$ cat config.mk
export PLATFORM = asap7
export DESIGN_NAME = bus_arb_flat
export DESIGN_NICKNAME = d
export VERILOG_FILES = /design/src/rtl/bus_arb_if.sv /design/src/rtl/bus_arb.sv /design/src/flat_wrapper.sv
export SDC_FILE = /design/constraint.sdc
export NUM_CORES = 1
export LEC_CHECK = 0
export BUFFER_PORTS_ARGS = -buffer_cell BUFx2_ASAP7_75t_R
export CORE_MARGIN = 1
export CORE_UTILIZATION = 34
export CORNER = TC
export DETAILED_ROUTE_END_ITERATION = 12
export PLACE_DENSITY_LB_ADDON = 0.12
export SLEW_MARGIN = 20
export SYNTH_ARGS = -nofsm -noshare
export SYNTH_HDL_FRONTEND = slang
export SYNTH_SLANG_ARGS = --single-unit
export TNS_END_PERCENT = 20
$ cat constraint.sdc
# times in ps, capacitances in fF
create_clock -name clk -period 260 [get_ports clk]
set_input_delay 26 -clock clk [delete_from_list [all_inputs] [get_ports clk]]
set_output_delay 26 -clock clk [all_outputs]
set_load 5 [all_outputs]
$ cat src/rtl/bus_arb_if.sv
// Bus-arbiter signal bundle: requester handshake, per-master buses, default
// master (CPU) bus and the muxed slave-side bus.
interface bus_arb_if #(
  parameter int NM = 2,
  parameter int AW = 32
);
  logic [NM-1:0]    bus_req;
  logic [NM-1:0]    bus_lock;
  logic [NM-1:0]    bus_grant;
  logic [NM*AW-1:0] addr_m;
  logic [NM-1:0]    we_m;
  logic [NM*32-1:0] wd_m;
  logic [NM*2-1:0]  size_m;
  logic [AW-1:0]    addr_d;
  logic             we_d;
  logic [31:0]      wd_d;
  logic [1:0]       size_d;
  logic             stall_d;
  logic [AW-1:0]    addr_s;
  logic             we_s;
  logic [31:0]      wd_s;
  logic [1:0]       size_s;
  logic [31:0]      rd_s;
  logic [31:0]      rd_m;

  // Arbiter side: responds to the handshake and drives the slave bus.
  modport slave (
    input  bus_req, bus_lock, addr_m, we_m, wd_m, size_m,
           addr_d, we_d, wd_d, size_d, rd_s,
    output bus_grant, stall_d, addr_s, we_s, wd_s, size_s, rd_m
  );

  // Requester / CPU / slave-environment side.
  modport master (
    output bus_req, bus_lock, addr_m, we_m, wd_m, size_m,
           addr_d, we_d, wd_d, size_d, rd_s,
    input  bus_grant, stall_d, addr_s, we_s, wd_s, size_s, rd_m
  );
endinterface

$ cat src/rtl/bus_arb.sv
// Round-robin bus arbiter with lock, plus master-to-slave bus multiplexer.
// The CPU owns the bus whenever no requesting master does.
module bus_arb #(
  parameter int NM = 2,
  parameter int AW = 32
) (
  input  logic     clk,
  input  logic     rstn,
  bus_arb_if.slave bus
);

  localparam int OW = (NM > 1) ? $clog2(NM) : 1;

  typedef enum logic {IDLE_s, OWN_s} state_t;

  state_t        state, state_nx;
  logic [OW-1:0] owner, owner_nx;
  logic [OW-1:0] last, last_nx;
  logic [NM-1:0] grant, grant_nx;
  logic          own_bus;

  // Nearest requester after 'from', wrapping; walking from far to near lets
  // the closest hit overwrite earlier ones.
  function automatic logic [OW-1:0] rr_pick(input logic [NM-1:0] req,
                                            input logic [OW-1:0] from);
    logic [OW-1:0] sel;
    int            c;
    sel = from;
    for (int i = NM; i >= 1; i--) begin
      c = (int'(from) + i) % NM;
      if (req[c]) sel = OW'(c);
    end
    return sel;
  endfunction

  // NOTE: sequential state uses non-blocking assignments so every register
  // samples the pre-edge values; blocking here would create ordering races.
  always_ff @(posedge clk) begin
    if (rstn) begin
      state <= IDLE_s;
      owner <= '0;
      last  <= OW'(NM - 1);
      grant <= '0;
    end else begin
      state <= state_nx;
      owner <= owner_nx;
      last  <= last_nx;
      grant <= grant_nx;
    end
  end

  // NOTE: every output of this block is defaulted first, so no path can leave
  // a signal unassigned and infer a latch.
  always_comb begin
    state_nx = state;
    owner_nx = owner;
    last_nx  = last;
    grant_nx = grant;
    unique case (state)
      IDLE_s: begin
        grant_nx = '0;
        if (|bus.bus_req) begin
          state_nx = OWN_s;
          owner_nx = rr_pick(bus.bus_req, last);
          last_nx  = owner_nx;
          grant_nx = NM'(1) << owner_nx;
        end
      end
      OWN_s: begin
        // Other masters are ignored here, even in the release cycle.
        if (!(bus.bus_req[owner] | bus.bus_lock[owner])) begin
          state_nx = IDLE_s;
          grant_nx = '0;
        end
      end
      default: state_nx = IDLE_s;
    endcase
  end

  // Held in reset, the CPU bus is routed regardless of the stale state.
  assign own_bus = (state == OWN_s) && !rstn;

  always_comb begin
    bus.addr_s = bus.addr_d;
    bus.we_s   = bus.we_d;
    bus.wd_s   = bus.wd_d;
    bus.size_s = bus.size_d;
    if (own_bus) begin
      bus.addr_s = bus.addr_m[int'(owner)*AW +: AW];
      bus.we_s   = bus.we_m[owner];
      bus.wd_s   = bus.wd_m[int'(owner)*32 +: 32];
      bus.size_s = bus.size_m[int'(owner)*2 +: 2];
    end
  end

  assign bus.bus_grant = grant;
  assign bus.stall_d   = own_bus;
  assign bus.rd_m      = bus.rd_s;

endmodule

$ cat src/flat_wrapper.sv
// flat-port wrapper written by rule: the top's interface ports become plain ports
module bus_arb_flat 
#(
  parameter int NM = 2,
  parameter int AW = 32
)
  (clk, rstn, bus_bus_req, bus_bus_lock, bus_addr_m, bus_we_m, bus_wd_m, bus_size_m, bus_addr_d, bus_we_d, bus_wd_d, bus_size_d, bus_rd_s, bus_bus_grant, bus_stall_d, bus_addr_s, bus_we_s, bus_wd_s, bus_size_s, bus_rd_m);
  bus_arb_if #(.NM(NM), .AW(AW)) bus_i ();
  input  logic clk;
  input  logic rstn;
  input wire logic [$bits(bus_i.bus_req)-1:0] bus_bus_req;
  input wire logic [$bits(bus_i.bus_lock)-1:0] bus_bus_lock;
  input wire logic [$bits(bus_i.addr_m)-1:0] bus_addr_m;
  input wire logic [$bits(bus_i.we_m)-1:0] bus_we_m;
  input wire logic [$bits(bus_i.wd_m)-1:0] bus_wd_m;
  input wire logic [$bits(bus_i.size_m)-1:0] bus_size_m;
  input wire logic [$bits(bus_i.addr_d)-1:0] bus_addr_d;
  input wire logic [$bits(bus_i.we_d)-1:0] bus_we_d;
  input wire logic [$bits(bus_i.wd_d)-1:0] bus_wd_d;
  input wire logic [$bits(bus_i.size_d)-1:0] bus_size_d;
  input wire logic [$bits(bus_i.rd_s)-1:0] bus_rd_s;
  output wire logic [$bits(bus_i.bus_grant)-1:0] bus_bus_grant;
  output wire logic [$bits(bus_i.stall_d)-1:0] bus_stall_d;
  output wire logic [$bits(bus_i.addr_s)-1:0] bus_addr_s;
  output wire logic [$bits(bus_i.we_s)-1:0] bus_we_s;
  output wire logic [$bits(bus_i.wd_s)-1:0] bus_wd_s;
  output wire logic [$bits(bus_i.size_s)-1:0] bus_size_s;
  output wire logic [$bits(bus_i.rd_m)-1:0] bus_rd_m;
  assign bus_i.bus_req = bus_bus_req;
  assign bus_i.bus_lock = bus_bus_lock;
  assign bus_i.addr_m = bus_addr_m;
  assign bus_i.we_m = bus_we_m;
  assign bus_i.wd_m = bus_wd_m;
  assign bus_i.size_m = bus_size_m;
  assign bus_i.addr_d = bus_addr_d;
  assign bus_i.we_d = bus_we_d;
  assign bus_i.wd_d = bus_wd_d;
  assign bus_i.size_d = bus_size_d;
  assign bus_i.rd_s = bus_rd_s;
  assign bus_bus_grant = bus_i.bus_grant;
  assign bus_stall_d = bus_i.stall_d;
  assign bus_addr_s = bus_i.addr_s;
  assign bus_we_s = bus_i.we_s;
  assign bus_wd_s = bus_i.wd_s;
  assign bus_size_s = bus_i.size_s;
  assign bus_rd_m = bus_i.rd_m;
  bus_arb #(.NM(NM), .AW(AW)) u_core (.clk(clk), .rstn(rstn), .bus(bus_i));
endmodule
== After elaboration in Yosys (flattened, before gate mapping) ==
Cells that the tools add are included.

* Flip-flop bits (word level): 5
* Input port bits: 239
* Output and inout bits: 102
* Logic and storage cells: 48

* Add/subtract/negate cells: 2
* Order comparisons: 3
* Eq/ne operators: 1
* Shift operators: 4
* Multiplexer cells: 26
* Bitwise gates (word level): 4
* Reductions and logical operators: 4

{| class="wikitable"
|+ Operator list
! cell !! count
|-
| 64-bit by 7-bit indexed part select with 32-bit output || 2
|-
| 32-bit two-way mux || 2
|-
| 1-bit two-way mux || 19
|-
| 2-bit by 3-bit less-than comparator with 1-bit output (second input constant) || 2
|-
| 2-bit two-way mux || 3
|-
| 2-bit case mux with 2 select lines || 1
|-
| 4-bit by 3-bit indexed part select with 2-bit output || 1
|-
| 1-bit adder (second input constant) || 2
|-
| 1-bit bitwise AND (first input constant) || 2
|-
| 1-bit by 2-bit less-than comparator with 1-bit output (second input constant) || 1
|-
| 2-bit != test (second input constant) || 1
|-
| 1-bit case mux with 2 select lines || 1
|-
| 2-bit AND reduction || 1
|-
| 2-bit OR reduction || 1
|-
| 1-bit by 1-bit << shifter with 2-bit output (first input constant) || 1
|-
| 1-bit logical AND || 1
|-
| 1-bit zero test || 1
|-
| 1-bit inverter || 1
|-
| 1-bit bitwise OR || 1
|}

== Depth between registers and ports, before layout ==
Gate-level depths: netlist of the first run.

* Depth after elaboration: 12
* Mapped depth: 5
* Gate-level depth less buffers: 3

== Worst setup path before layout of the first run ==
Ideal clock, no wire load.

* Path type: flip-flop to output port
* Start: reg u_core.state
* End: out bus_addr_s[27]
* Arrival time: 203.6 ps
* Required time: 234.0 ps
* Path slack: 30.4 ps
* Stages on the path, launching flop included: 6
* Path buffers: 2
* Cells stage by stage: DFFHQNx1 > OR2x6 > INVx2 > BUFx3 > BUFx2 > AO21x1

* Cells in the longest elaborated chain, start to end: 2

{| class="wikitable"
|+ Ends and longest elaborated chain
! element !! line !! source
|-
| from (decl) || bus_arb.sv:16 || <nowiki>state_t state, state_nx;</nowiki>
|-
| from (signal assigned) || bus_arb.sv:40 || <nowiki>state <= IDLE_s;</nowiki>
|-
| from (signal assigned) || bus_arb.sv:45 || <nowiki>state <= state_nx;</nowiki>
|-
| 1-bit logical AND || bus_arb.sv:81 || <nowiki>assign own_bus = (state == OWN_s) && !rstn;</nowiki>
|-
| 32-bit two-way mux || bus_arb.sv:88 || <nowiki>if (own_bus) begin</nowiki>
|-
| to (decl) || flat_wrapper.sv:24 || <nowiki>output wire logic [$bits(bus_i.addr_s)-1:0] bus_addr_s;</nowiki>
|}

Every way passes these cells.

== Final worst setup path of the first run ==
* Start: reg u_core.owner
* End: out bus_addr_s[0]

* Cells in the longest elaborated chain, start to end: 2

{| class="wikitable"
|+ Ends and longest elaborated chain
! element !! line !! source
|-
| from (decl) || bus_arb.sv:17 || <nowiki>logic [OW-1:0] owner, owner_nx;</nowiki>
|-
| from (signal assigned) || bus_arb.sv:46 || <nowiki>owner <= owner_nx;</nowiki>
|-
| 64-bit by 7-bit indexed part select with 32-bit output || bus_arb.sv:89 || <nowiki>bus.addr_s = bus.addr_m[int'(owner)*AW +: AW];</nowiki>
|-
| 32-bit two-way mux || bus_arb.sv:88 ||
|}

Every way passes these cells.

==> run_results.csv, run 1 <==
group,metric,value,unit
yosys,synth.top_cell.area_share,0.376,
die,starting_density,0.349,
critical_path,critPathLaunchType,"flip-flop",
critical_path,worst-r2r-cell-count,5,
critical_path,regToRegEndpoint,"u_core.bus.bus_grant[0]",
sta,timing.final.setup_violations,67,
grt,grt_max_degree,50,
yosys,mappedNetlistArea,31.7,µm²
cts,cts-buffers-inserted,3,
critical_path,timing.critical_path.to_type,"primary output",
outcome,run_status,"finished, violations left",
detailed_routing,avgRoutedWirePerCell,2.02,µm
pwr,cellLeakagePower,0.0500,µW
cts,clock_path_buffers,2,
die,floorplan.die_area,136,µm²
detailed_routing,totalWireLength,1350,µm
grt,globalRouteOverflowTotal,0,
cells_and_area,final_net_count,839,
cells_and_area,layout.core_utilization,0.589,
yosys,yosysUniqueCellTypes,16,
critical_path,worst-endpoint-arrival,246,ps
detailed_routing,drtIter0Drc,47,
pwr,design_power_total,369,µW
cells_and_area,antenna-diode-count,0,
yosys,yosys_warns,1,
yosys,yosys_register_bits,5,
die,core.rowCount,35,
hold_path,whs_endpoint,"u_core.bus.bus_grant[0]",
detailed_routing,post_drt_via_cell_ratio,6.25,
cts,cts_sinks,5,
cts,clkLatencyLatePin,36,ps
detailed_routing,drc,0,
cts,clock_tree.htree_level_count,1,
hold_path,timing.hold.worst.start,"bus_bus_req[0]",
placed_design,placed_area,50.5,µm²
cells_and_area,num-fill-cells,575,
yosys,post_synth.cell_area_avg,0.0885,µm²
sta,grt_setup_unrepaired,"yes",
critical_path,reg2reg_setup_slack,40,ps
cts,worst_setup_hold_path_clk_slew,13,ps
yosys,yosysSeqAreaShare,0.0460,
sta,max_freq,3670,MHz
critical_path,worst_r2r_startpoint,"u_core.owner",
die,floorplan.io_pins,341,
cts,clock-root-buffer,"BUFx2",
yosys,synth_largest_area_cell,"AO21x1",
detailed_routing,first_pass_iteration_count_of_the_detailed_router,4,
die,chipWidth,11.7,µm
detailed_routing,routed-via-count,4180,
cells_and_area,flow.area_growth_from_synthesis,68.8,%
yosys,post_synth_main_area_contributors,"AO21x1 (38%), AND2x2 (37%), BUFx2 (12%), DFFHQNx1 (4.6%), BUFx3 (1.4%)",
cts,tritoncts,"done",
hold_path,worst_hold_path.num_cells,2,
placed_design,buffer_ports.inserted,276,
grt,global_router_s_overall_resource_usage,0.110,
grt,grt_first_pass_wirelength,1960,µm
yosys,nets_in_the_synthesized_netlist,597,
grt,first_global_vias,4067,
cells_and_area,drive_gt1_frac,0.746,
sta,max-slew-margin-rel,0.814,
die,die_height,11.7,µm
critical_path,critPathKind,"reg -> out",
critical_path,required,234,ps
hold_path,worst_hold_path_type,"in -> reg",
sta,period_minus_slack,272,ps
sta,finClkSkew,1.78,ps
sta,transition_time_at_the_pin_with_the_least_slew_margin,59.4,ps
sta,layout_setup_ws,-12.4,ps
die,core-area,90.8,µm²
outcome,failing_checks,"negative setup slack",
pwr,power.ir.vdd_worst,0.00184,V
yosys,gate_count_after_technology_mapping,358,
job,drv.max_cap_violation_count,0,
detailed_routing,route.antenna.remaining_nets,0,
sta,timing.final.crit_share,1.05,
cells_and_area,design_area,53.5,µm²
placed_design,dpl.hpwl,1080,µm
critical_path,largest_fanout_of_any_net_on_the_critical_path,10,
sta,hold_viol_final,0,
sta,timing.hold.ws,16.4,ps
placed_design,finalWeightedCongestion,0.555,
pwr,power.density_cell_area,6910,mW/mm²
sta,number_of_slew_limit_violations_in_the_final_report,0,
## worst max path at each step
stage / start / endpoint / slack, ps / cells past startpoint
finish: u_core.owner / bus_addr_s[0] / -12 / 6
global route: u_core.owner / bus_addr_s[24] / -19 / 6
CTS: u_core.owner / bus_wd_s[31] / -7 / 5
detailed placement: u_core.state / bus_wd_s[28] / 24 / 5
global placement: u_core.owner / bus_addr_s[31] / 23 / 5
floorplan: u_core.state / bus_addr_s[27] / 30 / 5
## cell usage after synthesis
cell,count
DFFHQNx1,5
AO21x1,136
AND2x2,134
INVx2,1
OR2x6,1
OR3x1,2
OA211x2,3
INVx1,8
AO22x1,1
BUFx2,52
NOR2x1,1
AO32x1,1
BUFx3,5
BUFx6f,3
OA21x2,4
OR2x2,1
## placed cells by master (no fill, tap or decap), types with 2 or more instances in the layout
cell type / Yosys / layout
AND2x2: 134 / 134
AO21x1: 136 / 136
BUFx2: 52 / 213
BUFx3: 5 / 74
BUFx6f: 3 / 9
DFFHQNx1: 5 / 4
INVx1: 8 / 7
OA211x2: 3 / 3
OA21x2: 4 / 4
OR2x2: 1 / 2
OR3x1: 2 / 2
## final cells by class
| type | instances | area [µm²] | share of cell area |
|---|---|---|---|
| Clock buffer | 4 | 0.292 | 0.00545 |
| Sequential cell | 5 | 1.47 | 0.0275 |
| Tap cell | 70 | 2.04 | 0.0382 |
| Timing Repair Buffer | 296 | 24.0 | 0.449 |
| Inverter | 9 | 0.437 | 0.00818 |
| Multi-Input combinational cell | 285 | 25.2 | 0.472 |
## kinds of logic after synthesis
group / count (synthesis) / synth area share
compound gates: 145 / 0.407
simple gates: 139 / 0.387
flops: 5 / 0.0460
buf+inv: 69 / 0.160
## critical path, cell delays in order, from the launching register on
cell      delay (ps)
DFFHQNx2          66
BUFx6f            29
BUFx6f            23
AND2x2            21
AO21x1            22
AO21x1            22
BUFx3             25
## sequential cells by signal, indices dropped and copies added (netlist names)
signal / cells
u_core.bus.bus_grant: 2
u_core.state: 1
u_core.owner: 1
u_core.last: 1
## power by group
group	switching (µW)	total (µW)	internal, µW
clock	9.47	24.9	15.4
combinational	139	317	178
sequential	1.53	27.1	25.5
total	150	369	219
## repair_timing
item / CTS / global route
cloned: 1 / 5
hold buffers: 0 / 0
endpoints found under the hold margin: 0 / 0
resized for setup: 71 / 17
setup buffers: 2 / 1
setup endpoints to repair: 67 / 67
pin swaps: 1 / 1
## metrics by stage
stage,instances,TNS [ps],worst slack [ps]
global route,669,-1091,-19.2
CTS,663,-183,-6.92
floorplan,358,0,30.4
global placement,656,0,22.8
detailed placement,656,0,23.9
finish,669,-621,-12.4
## routing by layer
metal	routed length, µm	track usage	part of all wire
M5	180	0.0771	0.13
M4	196	0.0547	0.14
M2	445	0.222	0.33
M6	2	0.00188	0.0015
M3	530	0.192	0.39
M7	0	0	0
Note: power is estimated with default switching activity, not from simulation.
==> inputs of run 2 (changes only) <==
--- a/config.mk
+++ b/config.mk
@@ -9,6 +9,7 @@
 export CORE_MARGIN = 1
 export CORE_UTILIZATION = 34
 export CORNER = TC
+export CTS_BUF_LIST = BUFx2_ASAP7_75t_R
 export DETAILED_ROUTE_END_ITERATION = 12
 export PLACE_DENSITY_LB_ADDON = 0.12
 export SLEW_MARGIN = 20
==> constraint.sdc (replaced) <==
# times in ps, capacitances in fF
create_clock -name clk -period 280 [get_ports clk]
set_input_delay 28 -clock clk [delete_from_list [all_inputs] [get_ports clk]]
set_output_delay 28 -clock clk [all_outputs]
set_load 5 [all_outputs]
==> run 2 against run 1 <==
Effect of this change:
- largest cell class unchanged
- the flow still finishes with violations (negative setup slack)
- register-to-register slack improved by 16 ps
- sequential cell count unchanged
- utilization decreased by 2.5 points
- worst hold slack improved by 2.4 ps
- critical path depth decreased by 1
- power decreased by 13%
- die area unchanged
- worst setup slack improved by 12 ps
- clock-buffer cell count unchanged
- clock skew decreased by 0.33 ps
- wire length decreased by 2.0%
- first-iteration DRC count increased by 28%
==> run_results.csv, run 2 (same netlist as run 1, synthesis figures left out) <==
group,metric,value,unit
cells_and_area,number_of_flip_flops_in_the_largest_register,2,
sta,number_of_slew_limit_violations_in_the_final_report,0,
critical_path,critPathKind,"reg -> out",
cts,clock_tree.htree_level_count,1,
detailed_routing,route.antenna.remaining_nets,0,
cells_and_area,mostFrequentLayoutCells,"BUFx2 (280), AO21x1 (136), AND2x2 (134), BUFx3 (8), INVx1 (7)",
cts,worst_setup_hold_path_clk_slew,13,ps
cts,clock-root-buffer,"BUFx2",
cells_and_area,final_net_count,833,
pwr,share_of_total_power_in_combinational_logic,0.849,
hold_path,worst_hold_path.num_cells,2,
detailed_routing,m2Wirelength,417,µm
critical_path,timing.critical_path.to_type,"primary output",
die,core.rowCount,35,
sta,transition_time_at_the_pin_with_the_least_slew_margin,69.0,ps
die,die_height,11.7,µm
sta,timing.final.setup_violations,1,
sta,fin_tns_setup,-0.0650,ps
placed_design,finalWeightedCongestion,0.558,
critical_path,cp_common_cell,"AO21x1",
detailed_routing,avgRoutedWirePerCell,2.00,µm
grt,grt_max_degree,48,
outcome,failing_checks,"negative setup slack",
die,starting_density,0.349,
sta,period_minus_slack,280,ps
placed_design,dpl.hpwl,1090,µm
pwr,cellLeakagePower,0.0445,µW
detailed_routing,m4_length,209,µm
hold_path,worst_hold_path_type,"in -> reg",
cts,cts_sinks,5,
critical_path,worst-endpoint-arrival,252,ps
pwr,p_sw,136,µW
placed_design,buffer_ports.inserted,276,
critical_path,worst-r2r-cell-count,4,
pwr,sequentialPowerShare,0.079,
critical_path,required,252,ps
sta,timing.hold.ws,18.8,ps
pwr,intPower,186,µW
pwr,netSwitchingFraction,0.423,
critical_path,reg2reg_setup_slack,55,ps
cells_and_area,most_common_library_cell_in_the_layout_ignoring_fill_and_taps,"BUFx2",
sta,grt_setup_unrepaired,"yes",
detailed_routing,totalWireLength,1330,µm
critical_path,cp_cell_sequence,"BUFx4f -> AND2x2 -> AO21x1 -> AO21x1 -> BUFx2",
sta,hold_viol_final,0,
detailed_routing,routed-via-count,4122,
die,core-area,90.8,µm²
sta,max-slew-margin-rel,0.784,
sta,max_freq,3570,MHz
die,chipWidth,11.7,µm
grt,globalRouteOverflowTotal,0,
pwr,power.ir.vdd_worst,0.00164,V
critical_path,timing.critical_path.depth,5,
critical_path,critPathLaunchType,"flip-flop",
critical_path,cp_slowest_stage_delay,70,ps
sta,layout_setup_ws,-0.0650,ps
sta,timing.final.crit_share,1.00,
cts,tritoncts,"done",
cells_and_area,drive_gt1_frac,0.744,
grt,first_global_vias,4141,
detailed_routing,m3WireLength,505,µm
detailed_routing,first_pass_iteration_count_of_the_detailed_router,3,
critical_path,cell_family_with_the_largest_share_of_critical_path_delay,"flip-flops",
detailed_routing,drc,0,
cells_and_area,flow.area_growth_from_synthesis,61.6,%
detailed_routing,drtIter0Drc,60,
die,floorplan.die_area,136,µm²
job,drv.max_cap_violation_count,0,
critical_path,largest_fanout_of_any_net_on_the_critical_path,27,
pwr,p_clk_frac,0.072,
grt,grt_first_pass_wirelength,1990,µm
grt,global_router_s_overall_resource_usage,0.113,
pwr,power.density_cell_area,6310,mW/mm²
critical_path,timing.critical_path.slowest_stage_cell,"DFFHQNx2",
placed_design,number_of_cells_after_detailed_placement,653,
cts,clock_path_buffers,2,
cells_and_area,antenna-diode-count,0,
critical_path,worstPathBufferInverterCount,2,
cts,clkLatencyLatePin,36,ps
sta,finClkSkew,1.45,ps
die,floorplan.io_pins,341,
cells_and_area,stdcell_count,663,
outcome,run_status,"finished, violations left",
cts,cts-buffers-inserted,3,
detailed_routing,post_drt_via_cell_ratio,6.22,
run 2: cell count changes in the layout (fill, tap and decap cells not counted), sizes merged:
| cell | change |
|---|---|
| BUF | -7 |
| OR2 | +1 |
run 2: final cells by class:
type	instances	area, µm²
inverter	9	0.423
fill	610	39.6
clock buffer	4	0.292
tap	70	2.04
multi-input combinational	286	25.4
timing repair buffer	289	21.5
sequential	5	1.47
run 2: path summary, 6_finish.rpt:
kind                                              start                 endpoint
worst min register to register  u_core.bus.bus_grant[0]  u_core.bus.bus_grant[0]
worst max-delay path                       u_core.owner             bus_wd_s[24]
worst min-delay path                     bus_bus_req[0]  u_core.bus.bus_grant[0]
worst max register to register             u_core.owner  u_core.bus.bus_grant[0]
run 2: per-layer routing:
| metal | share of wire | track usage | vias to the layer above |
|---|---|---|---|
| M1 | - | - | 1629 |
| M2 | 0.31 | 0.234 | 1866 |
| M3 | 0.38 | 0.197 | 406 |
| M4 | 0.16 | 0.0485 | 215 |
| M5 | 0.15 | 0.0790 | 6 |
| M6 | 0.0015 | 0.00188 | 0 |
| M7 | 0 | 0 | - |
run 2: what timing repair did:
action / 4_1_cts / 5_1_grt
hold buffers: 0 / 0
setup buffers: 1 / 3
cloned: 2 / 0
resized for setup: 3 / 2
pin swaps: 1 / 1
setup endpoints to repair: 68 / 67
run 2: worst register-to-register path, delay by kind of cell (launching register included):
kind / cells / stage delay (ps)
compound gates: 2 / 71
buf+inv: 1 / 38
flops: 1 / 70
simple gates: 1 / 41
run 2: power by group through the flow:
stage	Clock [µW]	Combinational, µW	Sequential (µW)
after floorplan	0	203	25.7
after global placement	0	269	25.5
after detailed placement	0	271	25.6
after CTS	23.7	274	25.4
after global routing	24.9	285	25.5
final	23.3	274	25.4
run 2: through the flow:
| stage | power [µW] | worst slack (ps) | util | instance area [µm²] |
|---|---|---|---|---|
| 4_1_cts | 323 | 0.0516 | 0.560 | 50.8 |
| 6_report | 323 | -0.0650 | 0.564 | 51.2 |
| 2_1_floorplan | 229 | 48.4 | - | 31.7 |
| 3_3_place_gp | 295 | 25.3 | 0.552 | 50.2 |
| 5_1_grt | 335 | -9.99 | 0.564 | 51.2 |
| 3_5_place_dp | 296 | 22.0 | 0.552 | 50.2 |
